$ cat src/rtl/pps_phase_detect.sv
// pps_phase_detect: signed time-interval counter between the GPS 1PPS and
// the local 1PPS, in CLK_SYS cycles. Positive phase_err means the GPS edge
// leads the local edge. Also flags aborted measurements and GPS 1PPS loss.
// Optional feature macro: PHASE_AVG_EN (averages every 4 measurements).
module pps_phase_detect #(
    parameter int CNT_W       = 28,
    parameter int MAX_WIN     = 50_000_000,
    parameter int LOSS_CYC    = 150_000_000,
    parameter int SYNC_STAGES = 2
) (
    input  logic                    CLK_SYS,
    input  logic                    CLK_RST,
    input  logic                    _1PPS_GPS,
    input  logic                    _1PPS_Local,
    output logic signed [CNT_W-1:0] phase_err,
    output logic                    phase_valid,
    output logic                    meas_timeout,
    output logic                    gps_lost
);

    localparam int                LOSS_W      = $clog2(LOSS_CYC + 1);
    localparam logic [CNT_W-1:0]  LP_CNT_LAST = CNT_W'(MAX_WIN - 1);
    localparam logic [CNT_W-1:0]  LP_CNT_ONE  = CNT_W'(1);
    localparam logic [LOSS_W-1:0] LP_LOSS_MAX = LOSS_W'(LOSS_CYC);
    localparam logic [LOSS_W-1:0] LP_LOSS_ONE = LOSS_W'(1);

    // Parameter sanity, evaluated at elaboration
    generate
        if (longint'(MAX_WIN) >= (longint'(1) << (CNT_W - 1))) begin : g_bad_win
            $error("pps_phase_detect: MAX_WIN must be below 2**(CNT_W-1)");
        end
        if (SYNC_STAGES < 2) begin : g_bad_sync
            $error("pps_phase_detect: SYNC_STAGES must be at least 2");
        end
    endgenerate

    typedef enum logic [1:0] {
        ST_IDLE,
        ST_WAIT_LOCAL,
        ST_WAIT_GPS
    } state_t;

    logic [SYNC_STAGES-1:0]  r_gps_sync;
    logic [SYNC_STAGES-1:0]  r_loc_sync;
    logic                    r_gps_prev;
    logic                    r_loc_prev;
    logic                    r_gps_pulse;
    logic                    r_loc_pulse;

    state_t                  r_state;
    logic [CNT_W-1:0]        r_cnt;
    logic [LOSS_W-1:0]       r_loss;

    logic signed [CNT_W-1:0] r_phase_err;
    logic                    r_phase_valid;
    logic                    r_meas_timeout;
    logic                    r_gps_lost;

    logic [CNT_W-1:0]        w_cnt_inc;
    logic [LOSS_W-1:0]       w_loss_inc;
    logic                    w_done;
    logic                    w_tmo;
    logic signed [CNT_W-1:0] w_val;

`ifdef PHASE_AVG_EN
    logic signed [CNT_W+1:0] r_sum;
    logic [1:0]              r_nsamp;
    logic signed [CNT_W+1:0] w_sum_next;

    assign w_sum_next = r_sum + {{2{w_val[CNT_W-1]}}, w_val};
`endif

    assign w_cnt_inc  = r_cnt + LP_CNT_ONE;
    assign w_loss_inc = r_loss + LP_LOSS_ONE;

    // Synchronize both PPS inputs and turn rising edges into one-cycle pulses
    always_ff @(posedge CLK_SYS) begin
        if (!CLK_RST) begin
            r_gps_sync  <= '0;
            r_loc_sync  <= '0;
            r_gps_prev  <= 1'b0;
            r_loc_prev  <= 1'b0;
            r_gps_pulse <= 1'b0;
            r_loc_pulse <= 1'b0;
        end else begin
            r_gps_sync  <= {r_gps_sync[SYNC_STAGES-2:0], _1PPS_GPS};
            r_loc_sync  <= {r_loc_sync[SYNC_STAGES-2:0], _1PPS_Local};
            r_gps_prev  <= r_gps_sync[SYNC_STAGES-1];
            r_loc_prev  <= r_loc_sync[SYNC_STAGES-1];
            r_gps_pulse <= r_gps_sync[SYNC_STAGES-1] & ~r_gps_prev;
            r_loc_pulse <= r_loc_sync[SYNC_STAGES-1] & ~r_loc_prev;
        end
    end

    // Decode measurement completion / abort for the current cycle.
    // The closing edge counts the current cycle, so the result is cnt+1.
    always_comb begin
        w_done = 1'b0;
        w_tmo  = 1'b0;
        w_val  = '0;
        case (r_state)
            ST_IDLE: begin
                if (r_gps_pulse && r_loc_pulse) begin
                    w_done = 1'b1;
                end
            end
            ST_WAIT_LOCAL: begin
                if (r_loc_pulse) begin
                    w_done = 1'b1;
                    w_val  = $signed(w_cnt_inc);
                end else if (r_cnt == LP_CNT_LAST) begin
                    w_tmo = 1'b1;
                end
            end
            ST_WAIT_GPS: begin
                if (r_gps_pulse) begin
                    w_done = 1'b1;
                    w_val  = -$signed(w_cnt_inc);
                end else if (r_cnt == LP_CNT_LAST) begin
                    w_tmo = 1'b1;
                end
            end
            default: ;
        endcase
    end

    // Measurement FSM with registered result/strobe outputs
    always_ff @(posedge CLK_SYS) begin
        if (!CLK_RST) begin
            r_state        <= ST_IDLE;
            r_cnt          <= '0;
            r_phase_err    <= '0;
            r_phase_valid  <= 1'b0;
            r_meas_timeout <= 1'b0;
`ifdef PHASE_AVG_EN
            r_sum          <= '0;
            r_nsamp        <= '0;
`endif
        end else begin
            r_phase_valid  <= 1'b0;
            r_meas_timeout <= w_tmo;

            case (r_state)
                ST_IDLE: begin
                    if (r_gps_pulse && !r_loc_pulse) begin
                        r_state <= ST_WAIT_LOCAL;
                        r_cnt   <= '0;
                    end else if (r_loc_pulse && !r_gps_pulse) begin
                        r_state <= ST_WAIT_GPS;
                        r_cnt   <= '0;
                    end
                end
                // A closing edge wins over a coincident re-opening edge
                ST_WAIT_LOCAL: begin
                    if (w_done || w_tmo) begin
                        r_state <= ST_IDLE;
                        r_cnt   <= '0;
                    end else if (r_gps_pulse) begin
                        r_cnt <= '0;
                    end else begin
                        r_cnt <= w_cnt_inc;
                    end
                end
                ST_WAIT_GPS: begin
                    if (w_done || w_tmo) begin
                        r_state <= ST_IDLE;
                        r_cnt   <= '0;
                    end else if (r_loc_pulse) begin
                        r_cnt <= '0;
                    end else begin
                        r_cnt <= w_cnt_inc;
                    end
                end
                default: begin
                    r_state <= ST_IDLE;
                    r_cnt   <= '0;
                end
            endcase

`ifdef PHASE_AVG_EN
            if (w_tmo || r_gps_lost) begin
                r_sum   <= '0;
                r_nsamp <= '0;
            end else if (w_done) begin
                if (r_nsamp == 2'd3) begin
                    r_phase_err   <= w_sum_next[CNT_W+1:2];
                    r_phase_valid <= 1'b1;
                    r_sum         <= '0;
                    r_nsamp       <= '0;
                end else begin
                    r_sum   <= w_sum_next;
                    r_nsamp <= r_nsamp + 2'd1;
                end
            end
`else
            if (w_done) begin
                r_phase_err   <= w_val;
                r_phase_valid <= 1'b1;
            end
`endif
        end
    end

    // GPS loss watchdog: saturating count of cycles since the last GPS edge
    always_ff @(posedge CLK_SYS) begin
        if (!CLK_RST) begin
            r_loss     <= '0;
            r_gps_lost <= 1'b1;
        end else if (r_gps_pulse) begin
            r_loss     <= '0;
            r_gps_lost <= 1'b0;
        end else begin
            if (r_loss != LP_LOSS_MAX) begin
                r_loss <= w_loss_inc;
            end
            if (w_loss_inc == LP_LOSS_MAX) begin
                r_gps_lost <= 1'b1;
            end
        end
    end

    assign phase_err    = r_phase_err;
    assign phase_valid  = r_phase_valid;
    assign meas_timeout = r_meas_timeout;
    assign gps_lost     = r_gps_lost;

endmodule

$ cat config.mk
export PLATFORM = asap7
export DESIGN_NAME = pps_phase_detect
export DESIGN_NICKNAME = d
export VERILOG_FILES = /design/src/rtl/pps_phase_detect.sv
export SDC_FILE = /design/constraint.sdc
export NUM_CORES = 1
export LEC_CHECK = 0
export BUFFER_PORTS_ARGS = -buffer_cell BUFx2_ASAP7_75t_R
export CAP_MARGIN = 20
export CORE_MARGIN = 1
export CORE_UTILIZATION = 40
export CORNER = BC
export DETAILED_ROUTE_END_ITERATION = 10
export PLACE_DENSITY = 0.65
export SETUP_SLACK_MARGIN = 50.0
export SYNTH_ARGS = -nofsm -noshare
export SYNTH_HDL_FRONTEND = slang
export SYNTH_SLANG_ARGS = --single-unit
$ cat constraint.sdc
# times in ps, capacitances in fF
create_clock -name CLK_SYS -period 610 [get_ports CLK_SYS]
set_input_delay 30.5 -clock CLK_SYS [delete_from_list [all_inputs] [get_ports CLK_SYS]]
set_output_delay 30.5 -clock CLK_SYS [all_outputs]
set_load 1 [all_outputs]
==> results of run 1 <==
-- cell families (layout without fill, tap and decap cells) --
kind of cell,count (synthesis),in the layout,synth area share
buffers and inverters,112,117,0.0867
flip-flops,97,97,0.368
XOR/XNOR,10,10,0.0212
AO/OA/AOI/OAI,163,163,0.249
AND/OR/NAND/NOR,231,231,0.275
-- cells in the mapped netlist, types with 2 or more instances --
library cell	count	area, sq um
AND2x2	43	3.76
AND3x1	46	4.02
AND4x1	6	0.612
AND5x1	9	1.05
AO21x1	31	2.71
AO221x1	9	1.31
AO222x2	7	1.22
AO22x1	3	0.394
AO32x1	13	1.52
AOI211x1	4	0.700
AOI21x1	6	0.700
AOI22x1	2	0.292
BUFx2	40	2.92
BUFx3	4	0.350
BUFx4f	3	0.350
BUFx6f	2	0.292
DFFHQNx1	97	28.3
INVx1	63	2.76
NAND2x1	16	1.40
NOR2x1	27	2.36
NOR3x1	2	0.321
OA211x2	20	2.33
OA21x2	19	1.94
OAI21x1	45	5.25
OR2x2	28	2.45
OR3x1	27	2.36
OR4x1	25	2.55
XNOR2x1	2	0.350
XNOR2x2	2	0.321
XOR2x2	6	0.962
-- power groups by stage --
stage               sequential [W]  combinational, W  clock (W)
finish                    0.000244         0.0000228   0.000166
global route              0.000244         0.0000240   0.000173
CTS                       0.000244         0.0000226   0.000167
detailed placement        0.000254         0.0000223          0
global placement          0.000254         0.0000221          0
floorplan                 0.000253         0.0000222          0
-- routing by layer --
layer / global-route usage / wire, um / share of wire / vias up
M1: - / - / - / 2159
M2: 0.176 / 615 / 0.41 / 3025
M3: 0.143 / 715 / 0.48 / 297
M4: 0.0226 / 128 / 0.086 / 33
M5: 0.0188 / 30 / 0.020 / 0
M6: 0 / 0 / 0 / 0
M7: 0 / 0 / 0 / -
-- stage by stage --
step | util | std cells
after floorplan | - | 613
after detailed placement | 0.412 | 701
after CTS | 0.424 | 718
after global routing | 0.425 | 720
final | 0.425 | 720
after global placement | 0.412 | 701
-- cell usage in the layout (no fill, tap or decap), drive strengths merged, types with 2 or more instances in the layout --
master  instances
OR3            28
AO21           31
AND2           43
OR4            26
AO22            3
AOI22           2
AOI21           6
OAI21          45
NAND2          16
NOR2           27
NOR3            2
INV            63
OR2            28
XNOR2           4
XOR2            6
AO32           13
AO222           7
AOI211          4
AO221           9
OA21           19
AND3           46
OA211          20
AND5            9
AND4            6
BUF            54
DFFHQN         97
-- sequential cells by signal, summed over array words and instances, names as in the netlist --
name and count:
r_loc_prev 1, r_loc_sync 2, r_gps_sync 2, r_loss 28, phase_err 28, r_loc_pulse 1
meas_timeout 1, r_gps_prev 1, r_state 2, r_gps_pulse 1, phase_valid 1, r_cnt 28
gps_lost 1
-- repair_timing --
action | in CTS | in global routing
hold buffers | 2 | 2
endpoints found under the hold margin | 2 | 2
resized for setup | 0 | 0
-- how the worst min path moves through the flow --
stage | to | slack, ps | from
2_1_floorplan | r_gps_pulse | 32 | r_gps_prev
3_3_place_gp | r_gps_pulse | 32 | r_gps_prev
3_5_place_dp | r_loc_pulse | 33 | r_loc_prev
4_1_cts | r_loc_sync[0] | 1 | _1PPS_Local
5_1_grt | r_gps_sync[0] | 11 | _1PPS_GPS
6_report | r_gps_sync[0] | 14 | _1PPS_GPS
-- worst register-to-register path, stage delays in order, from the launching register on --
cell,delay (ps)
DFFHQNx1,55
OR4x1,55
OR4x1,45
NOR3x1,19
AOI211x1,48
BUFx3,43
OA211x2,37
OA21x2,17
-- final cells by class --
class                   count  area (sq um)
multi-input cells         404          41.9
inverters                  63          2.76
repair buffers             39          2.86
clock buffers              15          2.08
fillers                   940           109
flip-flops and latches     97          28.3
well taps                 102          2.97
==> metrics list, run 1 <==
- Kind of critical path: register to register
- In the routed design, unresolved DRC markers number 0.
* Chip width: 15.9 um
* Clock buffer count from CTS: 9
- Levels on crit path: 7
- The count of nets left with antenna violations once routing finished came out at 0.
* DRT Pass-1 Iters: 4
- The longest clock path from root to sink contains 2 buffers.
- Number of global-route vias before repair: 4981
- Data arrival time of the critical path: roughly 370 ps
- Global-route usage over all layers: 0.0738
* First-pass GRT wire length: around 2.4 mm
- After floorplanning, the core was sized to cover ~190 sq um.
- Leakage: just over 50 nW
* Number of synthesized register bits: 97
* Die height: 15.9 um
* Routability cong.: 0.521
- Count of cells along the worst hold path: 4
* Hold WS: 14.4 ps
* Unrepaired setup endpoints after global routing: false
- Minimum clock period after layout: ~320 ps
- Syn Inst Count: slightly above 600
* Highest cell delay on the worst timing path: ~55 ps
- Power per unit of standard cell area: between 5000 and 6000 mW/mm^2
* Avg Cell Area, Syn: ~0.13 sq um
* Final routed wirelength across all metal layers: around 1.5 mm
- TNS Setup: 0 ps
- In this run the worst path has a maximum fanout of 19.
* Cell area after layout: just over 80 sq um
- Worst Hold Class: input port to register
- Placed instance area: just under 80 sq um
- The count of pins over their slew limit is 0.
- Placed wire-length estimate: around 1 mm
- The endpoint identified for the worst register-to-register timing path is r_cnt[19].
- The H-tree was split into 3 levels.
- Cell variety after synth: 36
- The startpoint identified for the worst register-to-register timing path is r_cnt[0].
- Clk root buf: BUFx4
- Final setup vio count: 0
- Total number of yosys warnings: 1
- Initial detailed-routing violation count: approximately 220
- Worst Setup Slack, final: 290 ps
- Among the stages of the critical path, the cell type that occurs most often is OR4x1.
- Of the total power, the share spent switching nets is 0.222.
- Clock sink count: a little under 100
* Status: complete, no violations
- Worst-case vdd ir drop: about 1500 uV
- Average wire per standard cell: ~2.1 um
* Worst relative slew slack: 0.306
- Async set-or-reset flop fraction in the synthesized netlist: 0
- CTS tree: built
- For this configuration, the core starts out at a cell density of 0.404.
* Crit share post-route: 0.524
- Entering global routing, the biggest net connects between 70 and 80 pins.
* Share of layout cells above drive strength 1: 0.298
- Final #Nets: just over 600
- Site row count: 51
* Clk slew on worst S/H paths: 19 ps
- Data on the critical path is required at its endpoint by around 660 ps.
- The signal on the critical path passes through OR4x1, OR4x1, NOR3x1, AOI211x1, BUFx3, OA211x2, OA21x2.
* Top Family by Delay on Critical Path: simple AND/OR/NAND/NOR gates
- Most used flip-flop cell after synthesis: DFFHQNx1
- Design Power: about 0.00043 W
- Compared with the post-synthesis result, the final layout area differs by 5.22%.
* Setup bufs post-CTS: 0
- Max-cap viol count: 0
- Sort of element at the end of the critical path: register
- The largest individual stage delay along the critical path comes from the cell DFFHQNx1.
- The share of total power dissipated in sequential elements is 0.564.
- Overall die area: roughly 250 sq um
* Actual transition at the worst max-transition pin: 222 ps
- Comb power frac: 0.053
- Together, buffers and inverters on the worst path number 1.
* I/O Buffers: 34
- The worst setup path is launched from a register.
* Via count: 5514
- R2R setup slack: between 200 and 300 ps
* Worst clock skew: around 3.5 ps
* Synthesized net count: 617
- The internal power of the cells totals 0.000337 W.
* Antenna diode count: 0
* Cell depth of the worst flop-to-flop path: 7
* Synthesized area: 76.9 sq um
* Clock network fraction of total power: 0.384
- Summed over all nets, the switching power comes to slightly below 0.0001 W.
- Tracing the worst setup path back leads to its startpoint at r_cnt[0].
- Maximum clock frequency: between 3000 and 4000 MHz
- I/O Pins: 35
- The clock reaches the later pin of the worst-skew pair after ~50 ps.
- In the routed layout, each cell is associated on average with a via count of 7.66.
* Post-place setup slack: around 290 ps
* Part of the Yosys area used for sequential elements: 0.368
* Endpoint of the most critical setup path: r_cnt[19]
- Hold Fails Final Rpt: 0
- Total overflow reported by the global router: 0
Note: power is estimated with default switching activity, not from simulation.
==> run 2: changes to the inputs <==
--- a/config.mk
+++ b/config.mk
@@ -5,6 +5,7 @@
 export SDC_FILE = /design/constraint.sdc
 export NUM_CORES = 1
 export LEC_CHECK = 0
+export ABC_AREA = 1
 export BUFFER_PORTS_ARGS = -buffer_cell BUFx2_ASAP7_75t_R
 export CAP_MARGIN = 20
 export CORE_MARGIN = 1
==> constraint.sdc (replaced) <==
# times in ps, capacitances in fF
create_clock -name CLK_SYS -period 330 [get_ports CLK_SYS]
set_input_delay 16.5 -clock CLK_SYS [delete_from_list [all_inputs] [get_ports CLK_SYS]]
set_output_delay 16.5 -clock CLK_SYS [all_outputs]
set_load 1 [all_outputs]
==> run 2 against run 1 <==
Net effect:
- setup slack got worse by 220 ps
- flip-flop and latch count unchanged
- sequential share of layout area decreased by 3.7 points
- sequential power is 90% higher
- core utilization increased by 1.3 points
- critical endpoint unchanged
==> metrics list, run 2 <==
* Status: complete, no violations
- The area growth from synthesis to layout is 7.70%.
- Total core area: slightly above 200 sq um
- Part of the Yosys area used for sequential elements: 0.337
* H-Tree Depth: 3
- STA classifies the critical path endpoint as a register.
- Detailed-route vias per instance: between 6 and 7
* Number of buffers on the longest clock path: 2
* Clk root buf: BUFx4
- Via count: around 5600
- The worst hold path begins at CLK_RST.
- The count of pins over their slew limit was 0.
* Hold WS: approximately 7.4 ps
- Power per unit of standard cell area: about 9600 mW/mm^2
* Commonest non-fill, non-tap cells in the layout: DFFHQNx1, INVx1, NOR2x1
* Reg-to-Reg Start: r_cnt[0]
- After detailed placement, the total cell area comes to a little under 90 sq um.
* Data arrival time of the critical path: approximately 300 ps
- For this run, the total global-route usage over all layers was measured as 0.0736.
* Share of layout cells above drive strength 1: 0.276
- The worst setup path is of the register to register kind.
* Clock buffer count from CTS: 9
* Average wire per standard cell: 1.87 um
- For this run, the number of Yosys warnings is 1.
- The number of different library cells used by synthesis comes to 34.
- Of the available clock period, the critical path in the final layout requires 0.777.
- Worst relative slew slack: 0.621
* Pin count of the biggest net entering global routing: a little under 50
* Synthesized area: roughly 84 sq um
- Most used flip-flop cell after synthesis: DFFHQNx1
- Final non-filler cell total: about 840
- Placed cells: about 800
- Leading area contributor after synthesis: DFFHQNx1
* Clk slew on worst S/H paths: roughly 23 ps
- Clock sink count: a little under 100
* Number of routed nets with antenna violations: 0
- Die height: ~16 um
- Initial Util: 0.407
* Setup bufs post-CTS: 0
* Avg Cell Area, Syn: around 0.12 sq um
- Critical path startpoint: r_cnt[0]
- The first global-routing pass estimated ~2.5 mm of wire.
- Max FO, Critical Path: 28
- In this run, the number of DRC markers left after iteration 0 of detailed routing was 95.
- The number of antenna diodes in the final layout is 0.
* Cell area after layout: 90.4 sq um
- After synthesis, the cell types taking the most area are DFFHQNx1, NOR2x1, NAND2x1.
* Number of global-route vias before repair: ~5400
- I/O Buffers: 34
* Worst clock skew: roughly 4.7 ps
* Chip width: between 15 and 20 um
- Footprint of the multi-input gates: ~50 sq um
- Leakage: 57.9 nW
- For this run, the share of the core covered by cells in the final layout is 0.438.
- TritonCTS built the clock tree.
- DRC: 0
* Top post-synthesis cells by count: DFFHQNx1, INVx1, NOR2x1
- Final routed wirelength across all metal layers: ~1.6 mm
- Worst Hold Class: input port to register
- In the final design database the tool counted between 700 and 800 nets.
* Area of all sequential standard cells: 28.3 sq um
- Insertion delay to the later sink of the worst-skew pair: 51 ps
- For the worst setup path, the data required time is around 370 ps.
- In this run, synthesis produced a sequential element count of 97.
* Number of filler cells placed in the layout: ~1000
* Max-cap viol count: 0
* Placed wire-length estimate: 1.16 mm
- Setup repair after global routing left no endpoint under its margin.
- Actual transition at the worst max-transition pin: 121 ps
- During I/O placement, the number of pins put on the boundary was 35.
- The cell count after synthesis came out at between 600 and 700.
- Hold Fails Final Rpt: 0
- Minimum clock period after layout: approximately 260 ps
- Counting flops with an async set or reset pin after synthesis yields a share of 0.
- Summed over all failing endpoints, the final setup total negative slack is 0 ps.
* Total overflow reported by the global router: 0
- Routability cong.: approximately 0.56
- Fraction of synthesized cell area taken by the top area cell type: 0.337
* Most common cell after layout, fill and taps aside: DFFHQNx1
* CTS resizes: 0
- DRT Pass-1 Iters: 4
- Site row count: 53
* Worst-case vdd ir drop: 3190 uV
* Synthesized net count: roughly 700
* Overall die area: between 200 and 300 sq um
- STA classifies the critical path startpoint as a register.
- By instance count, the leading cell after synthesis is DFFHQNx1.
* Maximum clock frequency: a little under 4000 MHz
- Setup violations remaining at the end of the flow were counted as 0.
[run 2: cell families (layout without fill, tap and decap cells)]
group,count (synthesis),count (layout),share of synthesized area
compound gates,143,143,0.173
xor+xnor,26,26,0.0497
buf+inv,116,154,0.0759
flops,97,97,0.337
simple gates,313,313,0.364
[run 2: timing repair]
item                       CTS  global route
hold buffers                 6             0
hold endpoints to repair     2             0
setup endpoints to repair    0             0
[run 2: final cells by class]
| cell class | count | share of cell area |
|---|---|---|
| Timing Repair Buffer | 46 | 0.0381 |
| Tap cell | 106 | 0.0342 |
| Multi-Input combinational cell | 482 | 0.545 |
| Sequential cell | 97 | 0.313 |
| Clock buffer | 10 | 0.0150 |
| Clock inverter | 6 | 0.00984 |
| Inverter | 92 | 0.0448 |
[run 2: per-layer routing]
layer	routed length, um	share of wire	track usage
M2	698	0.44	0.182
M3	728	0.46	0.141
M4	111	0.071	0.0149
M5	34	0.022	0.0200
M6	0	0	0
M7	0	0	0
[run 2: final timing paths]
kind	depth (start not counted)	to	slack (ps)
hold reg to reg	1	r_gps_sync[1]	34
setup reg to reg	10	r_cnt[19]	74
setup / recovery	10	r_cnt[19]	74
hold / removal	3	gps_lost	7
[run 2: stage by stage]
stage,setup WS [ps],total power [W]
after global routing,62.9,0.000889
after floorplan,98.7,0.000577
after CTS,73.5,0.000872
final,73.7,0.000867
after global placement,74.1,0.000581
after detailed placement,72.3,0.000582
[run 2: power by group]
group / internal, W / switching [W]
clock network: 0.000123 / 0.000179
registers: 0.000454 / 0.00000956
logic: 0.0000358 / 0.0000650
[run 2: critical path: stages, from the launching register on]
cell	delay, ps
DFFHQNx1	53
NOR2x2	16
AND2x4	19
NAND2x2	10
NOR2x2	15
AND2x4	22
NAND3x1	13
OAI21x1	15
NOR2x2	44
AO21x1	22
AND2x2	14
==> run 3: changes to the inputs <==
==> constraint.sdc (replaced) <==
# times in ps, capacitances in fF
create_clock -name CLK_SYS -period 240 [get_ports CLK_SYS]
set_input_delay 12 -clock CLK_SYS [delete_from_list [all_inputs] [get_ports CLK_SYS]]
set_output_delay 12 -clock CLK_SYS [all_outputs]
set_load 1 [all_outputs]
==> run 3 against run 2 <==
Net effect:
- clock power up 45%
- clock-buffer cell count up 2
- sequential power up 37%
- sequential share of layout area down 3.0 points
- cell count up 8.6%
- combinational power up 97%
- register-to-register slack worse by 56 ps
- largest cell class unchanged
==> metrics list, run 3 (same netlist as run 2, synthesis figures left out) <==
- Status: complete, no violations
- The detailed router finished its first iteration with 82 violations.
- DRT Pass-1 Iters: 4
* Power per unit of standard cell area: 12700 mW/mm^2
- Summed over all nets, wire length on M3 after detailed routing comes to 828 um.
- Placed wire-length estimate: approximately 1.2 mm
- On the critical path, the stage with the largest delay is an instance of DFFHQNx2.
- The worst register-to-register path has a setup slack of 17 ps.
* Total routed wire length on the M2 layer: between 700 and 800 um
* Actual transition at the worst max-transition pin: ~63 ps
* Final #Nets: roughly 800
- Worst relative slew slack: 0.802
- Worst-case vdd ir drop: 3760 uV
- Cell depth of the worst flop-to-flop path: 10
* First-pass GRT wire length: roughly 2.7 mm
- Unrepaired setup endpoints after global routing: true
- DRC: 0
- The root buffer cell chosen for the clock tree is BUFx4.
* Hold WS: between 4 and 5 ps
- The clock tree synthesis step divided the H-tree into 3 levels.
* Max FO, Critical Path: 5
- Setup violations remaining at the end of the flow were counted as 0.
- Dividing the detail-routed wire length by the instance count gives about 1.9 um.
- Entering global routing, the biggest net connects 28 pins.
- For this run, the top clock speed supported by timing is roughly 4500 MHz.
- The area growth from synthesis to layout is 19.3%.
- Clock sink count: 97
- Reg-to-reg critical path endpoint: r_cnt[18]
- Total core area: between 200 and 250 sq um
- Kind of critical path: register to register
- Number of buffers on the longest clock path: 2
- After floorplanning, the core was divided into 53 placement rows.
- Walking the worst path, the cells encountered are NOR2x2, AND2x4, NAND2x2, NOR2x2, BUFx3, AND3x4, AND2x4, XOR2x2, AO21x1, AND2x4.
- The congestion estimate from routability-driven global placement came to around 0.56.
- Excluding fillers, the count of instances in the completed layout stands at slightly above 900.
- Data on the critical path arrives at its endpoint at between 200 and 300 ps.
* Critical path startpoint: r_cnt[1]
- Max-cap violations in this run came to 0.
- Number of routed nets with antenna violations: 0
- At the worst endpoint, the required time is between 200 and 300 ps.
- Total overflow reported by the global router: 0
- Commonest non-fill, non-tap cells in the layout: DFFHQNx1, INVx1, NOR2x1
- The worst setup path is launched from a register.
* TNS Setup: 0 ps
- After detailed routing, the M4 layer carries ~140 um of wire.
* I/O Buffers: 34
* Initial Util: 0.407
- Of the cells placed in the final design, the portion with a size suffix greater than 1 is 0.386.
- Minimum clock period after layout: roughly 220 ps
- Via count: between 6000 and 7000
* Endpoint of the most critical setup path: r_cnt[18]
- The final-report hold violation count came to 0.
- Placed cells: 831
* Total count of max-transition violations in the final report: 0
- Global-route usage over all layers: 0.0783
- I/O Pins: 35
- Of the available clock period, the critical path in the final layout requires 0.927.
- 0 antenna diodes ended up in the layout.
- After detailed routing, the number of vias per cell comes to 6.65.
- The worst setup path is captured at a register.
- The path class of the tightest hold or removal check is input port to register.
- Measured on the finished design, the core utilization comes to 0.485.
* Overall die area: between 200 and 300 sq um
- Die height: ~16 um
- Summed over all cells, the static leakage comes to a little over 70 nW.
* Clock buffer count from CTS: 9
* Insertion delay to the later sink of the worst-skew pair: between 50 and 60 ps
- The die is around 16 um wide.
- The final layout contains routed wiring with a total length of 1.73 mm.
* Reg-to-Reg Start: r_cnt[1]
* Worst clock skew: 3.51 ps
- On the worst path, the slowest cell contributes a delay of approximately 48 ps.
- After clock tree synthesis, the clock-pin slew on the worst setup and hold paths is about 23 ps.
- Cell mode on critical path: AND2x4
* Number of global-route vias before repair: between 5000 and 6000
- CTS tree: built
* Most common cell after layout, fill and taps aside: DFFHQNx1
## run 3: cell count changes in the layout (fill, tap and decap cells not counted), sizes merged
| cell | delta |
|---|---|
| INV | -1 |
| BUF | +73 |
| NOR2 | +1 |
| CKINVDC | -1 |
## run 3: how the worst min path moves through the flow
| stage | startpoint | end | slack, ps | cells after the start |
|---|---|---|---|---|
| floorplan | _1PPS_GPS | r_gps_sync[0] | 14 | 1 |
| global placement | _1PPS_GPS | r_gps_sync[0] | 26 | 2 |
| detailed placement | _1PPS_GPS | r_gps_sync[0] | 26 | 2 |
| CTS | CLK_RST | phase_err[2] | 3 | 4 |
| global route | CLK_RST | phase_err[2] | 3 | 4 |
| finish | CLK_RST | phase_err[2] | 5 | 4 |
## run 3: layout make-up
cell class,instances,area [sq um]
flip-flops and latches,97,28.4
clock inverters,4,0.350
repair buffers,117,11.0
fillers,1040,106
inverters,92,4.21
clock buffers,12,1.82
well taps,106,3.09
multi-input cells,483,51.3
## run 3: critical path: cells and delay by family, from the launching register on
family | cells | cell delay [ps]
xor gates and xnor gates | 1 | 25
buffers and inverters | 1 | 18
and+or+nand+nor | 7 | 106
DFF | 1 | 48
AOI/OAI and AO/OA | 1 | 15
## run 3: through the flow
| step | setup WS, ps | cell area, sq um | total power [W] |
|---|---|---|---|
| after global routing | 11.0 | 100 | 0.00130 |
| after floorplan | 14.8 | 84.9 | 0.000797 |
| after global placement | 14.0 | 89.9 | 0.000816 |
| after detailed placement | 11.6 | 89.9 | 0.000817 |
| after CTS | 20.3 | 97.7 | 0.00127 |
| final | 17.4 | 100 | 0.00127 |
## run 3: routing by layer
metal / up-vias / share of wire / GRT usage
M5: 0 / 0.020 / 0.0214
M2: 3317 / 0.42 / 0.192
M4: 31 / 0.079 / 0.0162
M6: 0 / 0 / 0
M1: 2437 / - / -
M7: - / 0 / 0
M3: 274 / 0.48 / 0.152
## run 3: repair_timing
action | CTS | global route
hold endpoints to repair | 5 | 0
setup endpoints to repair | 59 | 60
setup buffers | 36 | 13
resized for setup | 32 | 21
hold buffers | 8 | 0
cloned | 5 | 2
pin swaps | 15 | 27
## run 3: power breakdown
part / total (W) / internal, W / switching (W)
registers: 0.000636 / 0.000626 / 0.0000108
logic: 0.000199 / 0.0000874 / 0.000112
clock network: 0.000437 / 0.000213 / 0.000224
total: 0.00127 / 0.000926 / 0.000347
